**config.mk**
```make
export PLATFORM = asap7
export DESIGN_NAME = id_ex_operand_stage
export DESIGN_NICKNAME = d
export VERILOG_FILES = /design/src/rtl/id_ex_operand_stage.sv
export SDC_FILE = /design/constraint.sdc
export NUM_CORES = 1
export LEC_CHECK = 0
export ABC_AREA = 1
export BUFFER_PORTS_ARGS = -buffer_cell BUFx4_ASAP7_75t_R
export CAP_MARGIN = 40
export CORE_MARGIN = 1
export CORE_UTILIZATION = 45
export CORNER = TC
export CTS_BUF_LIST = BUFx4_ASAP7_75t_R BUFx8_ASAP7_75t_R
export DETAILED_ROUTE_END_ITERATION = 8
export PLACE_DENSITY = 0.77
export SYNTH_ARGS = -nofsm -noshare
export SYNTH_HDL_FRONTEND = slang
export SYNTH_HIERARCHICAL = 1
export SYNTH_MINIMUM_KEEP_SIZE = 0
export SYNTH_SLANG_ARGS = --single-unit
```
**constraint.sdc**
```tcl
# times in ps, capacitances in fF
create_clock -name CLK -period 375 [get_ports CLK]
set_clock_uncertainty 20 [all_clocks]
set_input_delay 75 -clock CLK [delete_from_list [all_inputs] [get_ports CLK]]
set_output_delay 75 -clock CLK [all_outputs]
set_load 1 [all_outputs]
```
**src/rtl/id_ex_operand_stage.sv**
```systemverilog
// ID/EX operand stage: latches decoded fields, builds forwarded ALU operands,
// and raises a load-use stall that turns the next latch into a bubble.
package id_ex_operand_stage_pkg;
    typedef enum logic [3:0] {
        ALU_SLL  = 4'd0,
        ALU_SRL  = 4'd1,
        ALU_ADD  = 4'd2,
        ALU_SUB  = 4'd3,
        ALU_AND  = 4'd4,
        ALU_OR   = 4'd5,
        ALU_XOR  = 4'd6,
        ALU_NOR  = 4'd7,
        ALU_SLT  = 4'd8,
        ALU_SLTU = 4'd9
    } aluop_t;
endpackage

// One source operand (rs or rt): write-back bypass at capture time and
// EX/MEM > MEM/WB forwarding on the latched value. Register 0 never forwards.
module id_ex_src_lane #(
    parameter int DW = 32,
    parameter int RW = 5
) (
    input  logic [RW-1:0] i_dec_sel,
    input  logic [DW-1:0] i_dec_rdat,
    input  logic [RW-1:0] i_lat_sel,
    input  logic [DW-1:0] i_lat_rdat,
    input  logic          i_exmem_regwen,
    input  logic [RW-1:0] i_exmem_wsel,
    input  logic [DW-1:0] i_exmem_wdat,
    input  logic          i_memwb_regwen,
    input  logic [RW-1:0] i_memwb_wsel,
    input  logic [DW-1:0] i_memwb_wdat,
    output logic [DW-1:0] o_cap_rdat,
    output logic [DW-1:0] o_fwd_rdat
);
    logic w_cap_hit;
    logic w_ex_hit;
    logic w_wb_hit;
    logic w_lat_nz;

    assign w_cap_hit = i_memwb_regwen && (i_memwb_wsel != '0) && (i_memwb_wsel == i_dec_sel);
    assign o_cap_rdat = w_cap_hit ? i_memwb_wdat : i_dec_rdat;

    assign w_lat_nz = (i_lat_sel != '0);
    assign w_ex_hit = w_lat_nz && i_exmem_regwen && (i_exmem_wsel == i_lat_sel);
    assign w_wb_hit = w_lat_nz && i_memwb_regwen && (i_memwb_wsel == i_lat_sel);

    always_comb begin
        o_fwd_rdat = i_lat_rdat;
        if (w_ex_hit)
            o_fwd_rdat = i_exmem_wdat;
        else if (w_wb_hit)
            o_fwd_rdat = i_memwb_wdat;
    end
endmodule

module id_ex_operand_stage
    import id_ex_operand_stage_pkg::*;
#(
    parameter int DW = 32,
    parameter int RW = 5
) (
    input  logic          CLK,
    input  logic          RST,
    input  logic          dec_valid,
    input  aluop_t        dec_aluop,
    input  logic [RW-1:0] dec_rs,
    input  logic [RW-1:0] dec_rt,
    input  logic [RW-1:0] dec_wsel,
    input  logic [DW-1:0] dec_rdat1,
    input  logic [DW-1:0] dec_rdat2,
    input  logic [DW-1:0] dec_imm,
    input  logic [4:0]    dec_shamt,
    input  logic [1:0]    dec_alusrc,
    input  logic          dec_regwen,
    input  logic          dec_memread,
    input  logic          flush,
    input  logic          exmem_regwen,
    input  logic [RW-1:0] exmem_wsel,
    input  logic [DW-1:0] exmem_wdat,
    input  logic          memwb_regwen,
    input  logic [RW-1:0] memwb_wsel,
    input  logic [DW-1:0] memwb_wdat,
    output logic          stall,
    output logic          ex_valid,
    output aluop_t        ex_aluop,
    output logic [RW-1:0] ex_wsel,
    output logic          ex_regwen,
    output logic          ex_memread,
    output logic [DW-1:0] Port_A,
    output logic [DW-1:0] Port_B,
    output logic [DW-1:0] ex_store_data
);
    localparam int NSRC = 2;

    logic          r_valid;
    aluop_t        r_aluop;
    logic [RW-1:0] r_rs;
    logic [RW-1:0] r_rt;
    logic [RW-1:0] r_wsel;
    logic [DW-1:0] r_rdat1;
    logic [DW-1:0] r_rdat2;
    logic [DW-1:0] r_imm;
    logic [4:0]    r_shamt;
    logic [1:0]    r_alusrc;
    logic          r_regwen;
    logic          r_memread;

    // Lane 0 is rs, lane 1 is rt.
    logic [NSRC-1:0][RW-1:0] w_dec_sel;
    logic [NSRC-1:0][DW-1:0] w_dec_rdat;
    logic [NSRC-1:0][RW-1:0] w_lat_sel;
    logic [NSRC-1:0][DW-1:0] w_lat_rdat;
    logic [NSRC-1:0][DW-1:0] w_cap_rdat;
    logic [NSRC-1:0][DW-1:0] w_fwd_rdat;
    logic                    w_bubble;

    assign w_dec_sel  = {dec_rt, dec_rs};
    assign w_dec_rdat = {dec_rdat2, dec_rdat1};
    assign w_lat_sel  = {r_rt, r_rs};
    assign w_lat_rdat = {r_rdat2, r_rdat1};

    genvar g;
    generate
        for (g = 0; g < NSRC; g++) begin : g_src
            id_ex_src_lane #(.DW(DW), .RW(RW)) u_lane (
                .i_dec_sel      (w_dec_sel[g]),
                .i_dec_rdat     (w_dec_rdat[g]),
                .i_lat_sel      (w_lat_sel[g]),
                .i_lat_rdat     (w_lat_rdat[g]),
                .i_exmem_regwen (exmem_regwen),
                .i_exmem_wsel   (exmem_wsel),
                .i_exmem_wdat   (exmem_wdat),
                .i_memwb_regwen (memwb_regwen),
                .i_memwb_wsel   (memwb_wsel),
                .i_memwb_wdat   (memwb_wdat),
                .o_cap_rdat     (w_cap_rdat[g]),
                .o_fwd_rdat     (w_fwd_rdat[g])
            );
        end
    endgenerate

    // rt is compared even when the decoded op uses an immediate: cheaper than
    // decoding operand usage and only costs an occasional extra bubble.
    assign stall = r_valid && r_memread && (r_wsel != '0) && dec_valid &&
                   ((r_wsel == dec_rs) || (r_wsel == dec_rt));

    assign w_bubble = RST || flush || stall;

    always_ff @(posedge CLK) begin
        if (w_bubble) begin
            r_valid   <= 1'b0;
            r_aluop   <= ALU_SLL;
            r_rs      <= '0;
            r_rt      <= '0;
            r_wsel    <= '0;
            r_rdat1   <= '0;
            r_rdat2   <= '0;
            r_imm     <= '0;
            r_shamt   <= '0;
            r_alusrc  <= '0;
            r_regwen  <= 1'b0;
            r_memread <= 1'b0;
        end else begin
            r_valid   <= dec_valid;
            r_aluop   <= dec_aluop;
            r_rs      <= dec_rs;
            r_rt      <= dec_rt;
            r_wsel    <= dec_wsel;
            r_rdat1   <= w_cap_rdat[0];
            r_rdat2   <= w_cap_rdat[1];
            r_imm     <= dec_imm;
            r_shamt   <= dec_shamt;
            r_alusrc  <= dec_alusrc;
            r_regwen  <= dec_regwen;
            r_memread <= dec_memread;
        end
    end

    always_comb begin
        Port_B = '0;
        case (r_alusrc)
            2'd0:    Port_B = w_fwd_rdat[1];
            2'd1:    Port_B = r_imm;
            2'd2:    Port_B = {{(DW-5){1'b0}}, r_shamt};
            default: Port_B = '0;
        endcase
    end

    assign Port_A        = w_fwd_rdat[0];
    assign ex_store_data = w_fwd_rdat[1];
    assign ex_valid      = r_valid;
    assign ex_aluop      = r_aluop;
    assign ex_wsel       = r_wsel;
    assign ex_regwen     = r_regwen;
    assign ex_memread    = r_memread;
endmodule

```
==> results of run 1 <==
registers in the layout, indices dropped and copies added, names as in the netlist:
| name | count |
|---|---|
| r_imm | 32 |
| r_rdat1 | 32 |
| r_rdat2 | 32 |
| ex_wsel | 5 |
| r_rs | 5 |
| r_rt | 5 |
| r_shamt | 5 |
| ex_aluop | 4 |
| r_alusrc | 2 |
| ex_memread | 1 |
| ex_regwen | 1 |
| ex_valid | 1 |
cell usage in the layout, fill, tap and decap left out, types with 2 or more instances in the layout:
master / n
OA21x2: 4
NAND2x2: 10
AOI21x1: 69
NOR3x1: 85
NOR2x1: 79
NOR2x2: 10
AOI22x1: 2
INVx4: 4
OR2x2: 3
OAI21x1: 128
INVx1: 371
BUFx6f: 67
NAND3x2: 69
XNOR2x2: 24
AO221x1: 5
INVx2: 21
AO22x1: 18
BUFx4: 231
BUFx24: 2
NAND3x1: 63
NOR3x2: 40
BUFx2: 22
INVx5: 2
BUFx4f: 74
NAND2x1: 78
AO21x1: 3
BUFx8: 17
AND2x2: 6
BUFx3: 60
DFFHQNx1: 125
INVx3: 6
BUFx12f: 18
AND3x1: 71
XNOR2x1: 2
XOR2x2: 10
AO22x2: 9
cell families after synthesis:
group | share of synthesized area [%]
compound gates | 16.6
flops | 21.4
simple gates | 41.5
buf+inv | 17.1
xor+xnor | 3.41
report_power, final:
group	leakage, nW	total (W)	switching [W]	internal, W
combinational	183	0.000455	0.000246	0.000210
clock	5.48	0.000354	0.000180	0.000174
sequential	28.0	0.000417	0.00000595	0.000411
total	217	0.00123	0.000431	0.000794
metrics by stage:
stage | std cells | TNS [ps] | hold WS [ps] | utilization (%)
final | 1956 | -7862 | 4.60 | 62.1
after global routing | 1956 | -9235 | -0.138 | 62.1
after CTS | 1923 | -7756 | 0.526 | 59.9
after detailed placement | 1866 | -2159 | 90.0 | 55.7
after global placement | 1866 | -1940 | 89.5 | 55.7
after floorplan | 1412 | 0 | 63.5 | -
worst max-delay path: cells and delay by family (launching register included):
family / cells / cell delay [ps]
and+or+nand+nor: 4 / 73
xor gates and xnor gates: 1 / 42
buffers and inverters: 3 / 77
AOI/OAI and AO/OA: 2 / 48
DFF: 1 / 54
path summary, 6_finish.rpt:
path,end,cells after the start
worst max-delay path,Port_B[25],10
worst min-delay path,r_imm[3],3
worst max register to register,r_rdat2[13],8
worst min register to register,r_rdat2[23],6
metal layers:
layer	up-vias	GRT usage, %	wire (µm)
M1	5033	-	-
M2	7030	26.0	1610
M3	887	24.6	2310
M4	234	4.28	518
M5	2	3.69	219
M6	2	0	0
M7	-	0	0
final cells by class:
cell class	count	area (µm²)	area share, %
Multi-Input combinational cell	792	114	49.4
Clock inverter	14	1.15	0.499
Clock buffer	18	3.08	1.33
Inverter	391	17.4	7.55
Timing Repair Buffer	474	54.5	23.6
Tap cell	142	4.14	1.79
Sequential cell	125	36.5	15.8
timing repair:
item                                   CTS  global route
setup endpoints to repair               96            97
cloned                                   9             2
resized for setup                      162            95
endpoints found under the hold margin    0            22
hold buffers                             0            22
setup buffers                           16            13
pin swaps                               87           110
==> impl_results.md, run 1 <==
* Max-cap violations at 0
* Tot GR Track Use at 12.0%
* Power, Total at roughly 0.0012 W
* Max-slew headroom at approximately 18%
* CTS Sinks at about 130
* Drt drc at 0
* Routability cong. at 0.608
* Clock tree buffer depth at 2
* Yosys top cell by area: DFFHQNx1
* Number of fill cells at ~1,700
* Root Driver: BUFx4
* Average size of a mapped cell at about 0.12 µm²
* Final setup margin at -103 ps
* Max incr delay on CP at between 50 and 60 ps
* CP arrival at between 300 and 400 ps
* Yosys top cell area share at between 20% and 30%
* Pre-Repair DR Iteration Count at 4
* Global-route wire length before repair at around 6800 µm
* Peak supply drop at 2.28 mV
* Main flop type after synthesis: DFFHQNx1
* Seq/Total Area, Yosys at a little over a fifth
* Ys async rst share at 0%
* Row count at roughly 70
* Setup WS pre-CTS at -39.8 ps
* Syn-to-layout area delta at 35.5%
* Vias per cell at 6.74
* DR WL/cell at 2.38 µm
* Failing checks: setup timing
* Initial core utilization at between 40 and 50%
* CP endpoint kind: primary output
* Cell Area, Synth at about 170 µm²
* Die width at ~21 µm
* Synth Net Count at 1,616
* Cell Pwr Density at 5310 mW/mm²
* Finished Cell Area at about 230 µm²
* Largest net degree at the start of global routing at about 50
* FF-to-FF Start: ex_wsel[1]
* P_leak at about 220 nW
* Synth Instances at 1,412
* Critical path type: register to primary output
* Vias in the first global route at roughly 12,000
* Routed wire length at roughly 4700 µm
* Top post-synthesis cells by area: DFFHQNx1, NAND3x1, INVx1
* Fin crit share at 128%
* Fraction of layout cells with a size suffix above 1 at approximately 39%
* WP data required at 280 ps
* R2R Setup Slk at just over 40 ps
* # port buffers at 312
* Later-pin clock latency in the skew report at just over 80 ps
* Tightest Pin Transition at around 260 ps
* # IOs at between 300 and 400
* Most frequent cell after synthesis: INVx1
* HP Class: primary input to register
* Worst Setup SP: r_rt[1]
* Overflow after GRT at 0
* Die ar. at 460 µm²
* Worst-path clk slew at around 18 ps
* HPWL Detailed at 3570 µm
* Max-slew violations at 0
* Yosys reg bits at approximately 130
* Htree depth at 4
* Yosys cell types at 31
* Crit path cell chain: INVx2 > XNOR2x2 > NAND2x2 > NOR2x2 > BUFx6f > NAND3x2 > NAND2x1 > OAI21x1 > AO22x1 > BUFx4f
* Starting DRT DRC Count at ~180
* CP max stage cell: DFFHQNx1
* Core Region at 372 µm²
* CP max FO at 6
* Placed inst area at between 200 and 250 µm²
* Post-layout min period at roughly 480 ps
* CTS buffer count at 17
* Antenna Cells at 0
* Via count at roughly 13,000
* CTS tree: done
* Die Ht at ~21 µm
* Synth top cells by count: INVx1, NAND3x1, OAI21x1
* DRT antenna net count at 0
* Fmax at roughly 2.1 GHz
* Final hold viol count at 0
* Startpoint class of the critical path: register
* Hold path start: dec_imm[3]
* Final nets at 2,005
* Status: complete, but fails checks
* RSZ-0062 raised after global routing: yes
* YS warnings at 34
* # setup viols final at 96
No activity file was read; power rests on OpenSTA's default activity.
==> run 2: changes to the inputs <==
==> constraint.sdc (replaced) <==
# times in ps, capacitances in fF
create_clock -name CLK -period 573 [get_ports CLK]
set_clock_uncertainty 20 [all_clocks]
set_input_delay 114.6 -clock CLK [delete_from_list [all_inputs] [get_ports CLK]]
set_output_delay 114.6 -clock CLK [all_outputs]
set_load 1 [all_outputs]
==> run 2 against run 1 <==
  * Via count shrank 6.8%
  * Routed wire length shrank 7.2%
  * Non-clock buffer count shrank 120
  * Setup slack gained 120 ps
  * Clock power shrank 32%
  * Flip-flop and latch count is the same
  * Critical endpoint is now Port_A[15]
  * Power shrank 38%
  * The run now ends clean
==> impl_results.md, run 2 (synthesized netlist as in run 1, its figures left out) <==
* Status: completed
* Fraction of layout cells with a size suffix above 1 at between 20% and 30%
* Worst-path clk slew at just under 20 ps
* Tot GR Track Use at between 10% and 20%
* Sw Share at 32.9%
* CTS Sinks at between 100 and 150
* Fmax at roughly 1.8 GHz
* Power share of the combinational group at 32.6%
* # IOs at roughly 310
* Max incr delay on CP at between 60 and 70 ps
* Syn-to-layout area delta at 19.9%
* Global-route wire length before repair at 6490 µm
* CP arrival at 420 ps
* Final nets at around 1,900
* Overflow after GRT at 0
* Number of fill cells at roughly 1,900
* RSZ-0062 raised after global routing: no
* CP delay by family, top: simple AND/OR/NAND/NOR gates
* HPWL Detailed at approximately 3500 µm
* Setup WS pre-CTS at 40.2 ps
* Die Ht at 21.4 µm
* Initial core utilization at roughly 46%
* FF-to-FF Start: ex_wsel[4]
* Max-cap violations at 0
* FF+latch area at between 30 and 40 µm²
* Vias per cell at approximately 6.7
* Max-slew violations at 0
* Post CTS Setup Buffer Count at 0
* Row count at 71
* Via count at about 12,000
* Footprint of the multi-input gates at between 100 and 150 µm²
* Die ar. at 460 µm²
* Later-pin clock latency in the skew report at 81 ps
* Cell Pwr Density at 3720 mW/mm²
* Fin crit share at ~97%
* NetSw at roughly 0.00025 W
* Htree depth at 4
* Setup TNS at 0 ps
* Tightest Pin Transition at about 300 ps
* Core Region at 372 µm²
* CTS tree: done
* CP endpoint kind: primary output
* R2R Setup Slk at roughly 200 ps
* Vias in the first global route at around 12,000
* Pre-Repair DR Iteration Count at 4
* # setup viols final at 0
* Terminus of the critical flop-to-flop path: r_rdat2[12]
* Max-slew headroom at between 5 and 6%
* Antenna Cells at 0
* Biggest regs: r_imm x32, r_rdat1 x32, r_rdat2 x32
* Post-layout min period at 554 ps
* Post_cts resized at 0
* Sequential power share at a little over a third
* CP max stage cell: AND2x4
* Commonest non-fill, non-tap cell in the layout: INVx1
* CTS buffer count at 17
* P_leak at 173 nW
* Worst Setup SP: r_rs[2]
* Routability cong. at a little under 0.6
* WP data required at 438 ps
* # port buffers at ~310
* Clock share of power at a little under a third
* Largest net degree at the start of global routing at 65
* Crit path cell chain: INVx1 > XNOR2x2 > NAND2x2 > NOR2x2 > AND2x4 > OAI21x1 > BUFx4
* CP max FO at 32
* Startpoint class of the critical path: register
* Routed wire length at approximately 4300 µm
* Peak supply drop at 1.46 mV
* Starting DRT DRC Count at about 200
* DRT antenna net count at 0
* R2R depth at 6
* Drt drc at 0
* Final setup margin at 18.6 ps
* CP Capture Point: Port_A[15]
* Critical path type: register to primary output
* Clock tree buffer depth at 2
* Die width at approximately 21 µm
* Power, Total at about 0.00076 W
* P_int at approximately 0.0005 W
* Cts hold-fix bufs at 0
* Commonest cells after routing, fill and taps aside: INVx1, BUFx4, NAND3x1
* Root Driver: BUFx4
* DR WL/cell at between 2 and 2.5 µm
* Crit path depth at 7
* Worst path bufs/invs at 2
* HP Class: primary input to register
* Final hold viol count at 0
* Minimum hold slack at roughly 42 ps
## run 2: cell types whose count changed in the layout (fill, tap and decap cells not counted), sizes merged
| cell | previous run | this run |
|---|---|---|
| BUF | 492 | 376 |
| INV | 405 | 401 |
| AND2 | 8 | 9 |
## run 2: through the flow
step                      utilization, %  cell area (µm²)  std cells
after floorplan                        -              170       1412
after global placement              53.6              199       1803
after detailed placement            53.7              200       1804
after CTS                           54.9              204       1836
after global routing                54.9              204       1837
final                               54.9              204       1837
## run 2: power groups by stage
stage / combinational [W] / sequential (W) / clock [W]
after floorplan: 0.000166 / 0.000281 / 0
after detailed placement: 0.000247 / 0.000281 / 0
after global placement: 0.000245 / 0.000281 / 0
final: 0.000247 / 0.000273 / 0.000239
after global routing: 0.000258 / 0.000273 / 0.000250
after CTS: 0.000248 / 0.000273 / 0.000242
## run 2: how the worst min path moves through the flow
stage,slack [ps],cells past startpoint,end,from
2_1_floorplan,103,2,ex_memread,dec_memread
3_3_place_gp,129,3,ex_memread,dec_memread
3_5_place_dp,130,3,r_imm[8],dec_imm[8]
4_1_cts,39,3,r_shamt[3],dec_shamt[3]
5_1_grt,35,3,r_shamt[3],dec_shamt[3]
6_report,42,3,r_shamt[3],dec_shamt[3]
## run 2: cell type report
class | instances | area share (%)
multi-input combinational | 793 | 51.3
timing repair buffer | 354 | 18.2
sequential | 125 | 17.9
inverter | 391 | 8.43
tap | 142 | 2.03
clock buffer | 22 | 1.81
clock inverter | 10 | 0.371
## run 2: metal layers
metal / wire (µm) / share of wire (%) / track usage (%) / up-vias
M1: - / - / - / 4863
M2: 1550 / 36 / 24.4 / 6441
M3: 2070 / 48 / 22.9 / 750
M4: 449 / 10 / 4.42 / 233
M5: 263 / 6.1 / 4.30 / 0
M6: 0 / 0 / 0 / 0
M7: 0 / 0 / 0 / -
## run 2: tightest hold or removal path, cell delays in order
cell	delay, ps
BUFx4	22
INVx1	10
NOR3x1	12
==> run 3: changes to the inputs <==
--- a/config.mk
+++ b/config.mk
@@ -13,9 +13,7 @@
 export CORNER = TC
 export CTS_BUF_LIST = BUFx4_ASAP7_75t_R BUFx8_ASAP7_75t_R
 export DETAILED_ROUTE_END_ITERATION = 8
-export PLACE_DENSITY = 0.77
+export PLACE_DENSITY = 0.79
 export SYNTH_ARGS = -nofsm -noshare
 export SYNTH_HDL_FRONTEND = slang
-export SYNTH_HIERARCHICAL = 1
-export SYNTH_MINIMUM_KEEP_SIZE = 0
 export SYNTH_SLANG_ARGS = --single-unit
==> run 3 against run 2 <==
  * Core utilization rose by 2.9 points
  * Sequential power barely moved
  * Final cell count fell by 13%
==> impl_results.md, run 3 <==
* Max incr delay on CP at 65 ps
* Fmax at 1.89 GHz
* Crit path cell chain: XOR2x2 > AND3x1 > NAND2x1 > NOR2x1 > BUFx6f > OR2x2 > AOI21x1 > BUFx4
* Worst-path clk slew at roughly 18 ps
* Fraction of layout cells with a size suffix above 1 at ~36%
* Clock tree buffer depth at 2
* Later-pin clock latency in the skew report at between 70 and 80 ps
* Synth Instances at between 1,000 and 1,500
* Vias per cell at approximately 6.3
* Tot GR Track Use at around 11%
* CTS tree: done
* HPWL Detailed at 2590 µm
* WP data required at roughly 440 ps
* CTS buffer count at 17
* DRT antenna net count at 0
* Core Region at between 200 and 300 µm²
* Fin crit share at slightly above 90%
* Htree depth at 4
* Post_cts resized at 0
* Most frequent cell after synthesis: INVx1
* Sequential power share at between 40% and 50%
* Power share of the combinational group at a little over a quarter
* Vias in the first global route at about 10,000
* Power, Total at between 0.0006 and 0.0007 W
* CP arrival at between 300 and 400 ps
* Worst path bufs/invs at 2
* Largest net degree at the start of global routing at 65
* Yosys top cell area share at ~28%
* YS warnings at 1
* Yosys top cell by area: DFFHQNx1
* Commonest cells after routing, fill and taps aside: BUFx4, INVx1, NOR2x1
* Average size of a mapped cell at about 0.11 µm²
* R2R Setup Slk at 161 ps
* Final hold viol count at 0
* Final nets at between 1,500 and 2,000
* Yosys cell types at 29
* CTS Sinks at between 100 and 150
* Startpoint class of the critical path: register
* Status: completed
* Initial core utilization at around 45%
* Yosys reg bits at between 100 and 150
* Cts hold-fix bufs at 0
* Drt drc at 0
* Terminus of the critical flop-to-flop path: r_rdat1[18]
* Starting DRT DRC Count at 109
* CP delay by family, top: simple AND/OR/NAND/NOR gates
* Detail Route M3 WL at around 1600 µm
* Main flop type after synthesis: DFFHQNx1
* HP Class: primary input to register
* FF+latch area at between 30 and 40 µm²
* Global-route wire length before repair at about 5100 µm
* Routability cong. at about 0.55
* DR WL/cell at about 2.0 µm
* Commonest non-fill, non-tap cell in the layout: BUFx4
* Die ar. at ~370 µm²
* Biggest regs: r_imm x32, r_rdat1 x32, r_rdat2 x32
* Via count at 10,100
* Post-layout min period at ~530 ps
* Row count at 63
* # setup viols final at 0
* Peak supply drop at 1.53 mV
* # port buffers at around 310
* Cell Area, Synth at ~130 µm²
* Max-slew violations at 0
* Max-slew headroom at between 30% and 40%
* Root Driver: BUFx4
* Synth top cells by count: INVx1, NOR2x1, AOI21x1
* CP max stage cell: DFFHQNx1
* Pre-Repair DR Iteration Count at 4
* # IOs at around 310
* Synth Net Count at 1,378
* Worst Hold Path EP: ex_wsel[1]
* P_leak at between 150 and 200 nW
* Worst Setup SP: r_rs[0]
* Tightest Pin Transition at 200 ps
* CP endpoint kind: primary output
* Ys async rst share at 0%
* P_int at 0.000471 W
* Sw Share at a little under a third
* Hold path start: dec_wsel[1]
* Seq/Total Area, Yosys at 27.5%
* Hold depth at 3
* FF-to-FF Start: ex_wsel[2]
* Cell Pwr Density at 4050 mW/mm²
* Top post-synthesis cells by area: DFFHQNx1, NOR2x1, AOI21x1
* Footprint of the multi-input gates at 78.2 µm²
* Die width at around 19 µm
* Post CTS Setup Buffer Count at 0
* Max-cap violations at 0
* Critical path type: register to primary output
* M2 Wirelength at approximately 1100 µm
* Antenna Cells at 0
* M4 WL post-DR at ~380 µm
* Setup TNS at 0 ps
* CP max FO at 64
* Clock share of power at approximately 33%
* Die Ht at roughly 19 µm
* Number of fill cells at about 1,500
* Overflow after GRT at 0
* NetSw at between 0.0002 and 0.00025 W
* R2R depth at 7
* RSZ-0062 raised after global routing: no
* Routed wire length at ~3300 µm
* Syn-to-layout area delta at 27.1%
-- run 3: layer usage --
layer / part of all wire, % / track usage, % / vias to the layer above
M1: - / - / 4109
M3: 48 / 22.7 / 573
M7: 0 / 0 / -
M2: 34 / 21.5 / 5197
M4: 12 / 5.86 / 181
M6: 0 / 0 / 0
M5: 6.0 / 3.92 / 0
-- run 3: worst min-delay path: stages --
cell,delay (ps)
BUFx4,22
INVx1,9
NOR2x1,10
-- run 3: layout make-up --
class	instances	area share, %
repair buffers	338	20.8
flip-flops and latches	125	21.7
well taps	126	2.18
inverters	247	6.43
clock inverters	13	0.684
multi-input cells	732	46.4
clock buffers	18	1.78
-- run 3: worst max path at each step --
stage                 end  slack [ps]  depth (start not counted)
2_1_floorplan  Port_B[10]         132                          9
3_3_place_gp   Port_A[16]          70                          9
3_5_place_dp   Port_A[20]          67                          9
4_1_cts        Port_B[17]          50                         11
5_1_grt        Port_B[11]          32                         10
6_report       Port_A[14]          45                          8
-- run 3: power by group through the flow --
stage | logic (W) | clock network, W | registers, W
2_1_floorplan | 0.000112 | 0 | 0.000282
3_3_place_gp | 0.000182 | 0 | 0.000283
3_5_place_dp | 0.000183 | 0 | 0.000283
4_1_cts | 0.000184 | 0.000228 | 0.000274
5_1_grt | 0.000191 | 0.000236 | 0.000274
6_report | 0.000183 | 0.000225 | 0.000274
-- run 3: through the flow --
step	setup slack [ps]	std cells	util [%]	area (µm²)	hold slack, ps
after floorplan	132	1174	-	132	99.8
after global placement	70.3	1568	56.4	164	125
after detailed placement	67.1	1568	56.4	164	126
after CTS	50.0	1599	57.8	168	38.6
after global routing	32.0	1599	57.8	168	34.1
final	45.2	1599	57.8	168	41.5
-- run 3: cell families (layout without fill, tap and decap cells) --
kind of cell / Yosys count / count (layout) / share of synthesized area (%)
simple gates: 429 / 429 / 31.2
buf+inv: 317 / 616 / 13.4
compound gates: 269 / 269 / 23.8
flops: 125 / 125 / 27.5
xor+xnor: 34 / 34 / 4.12
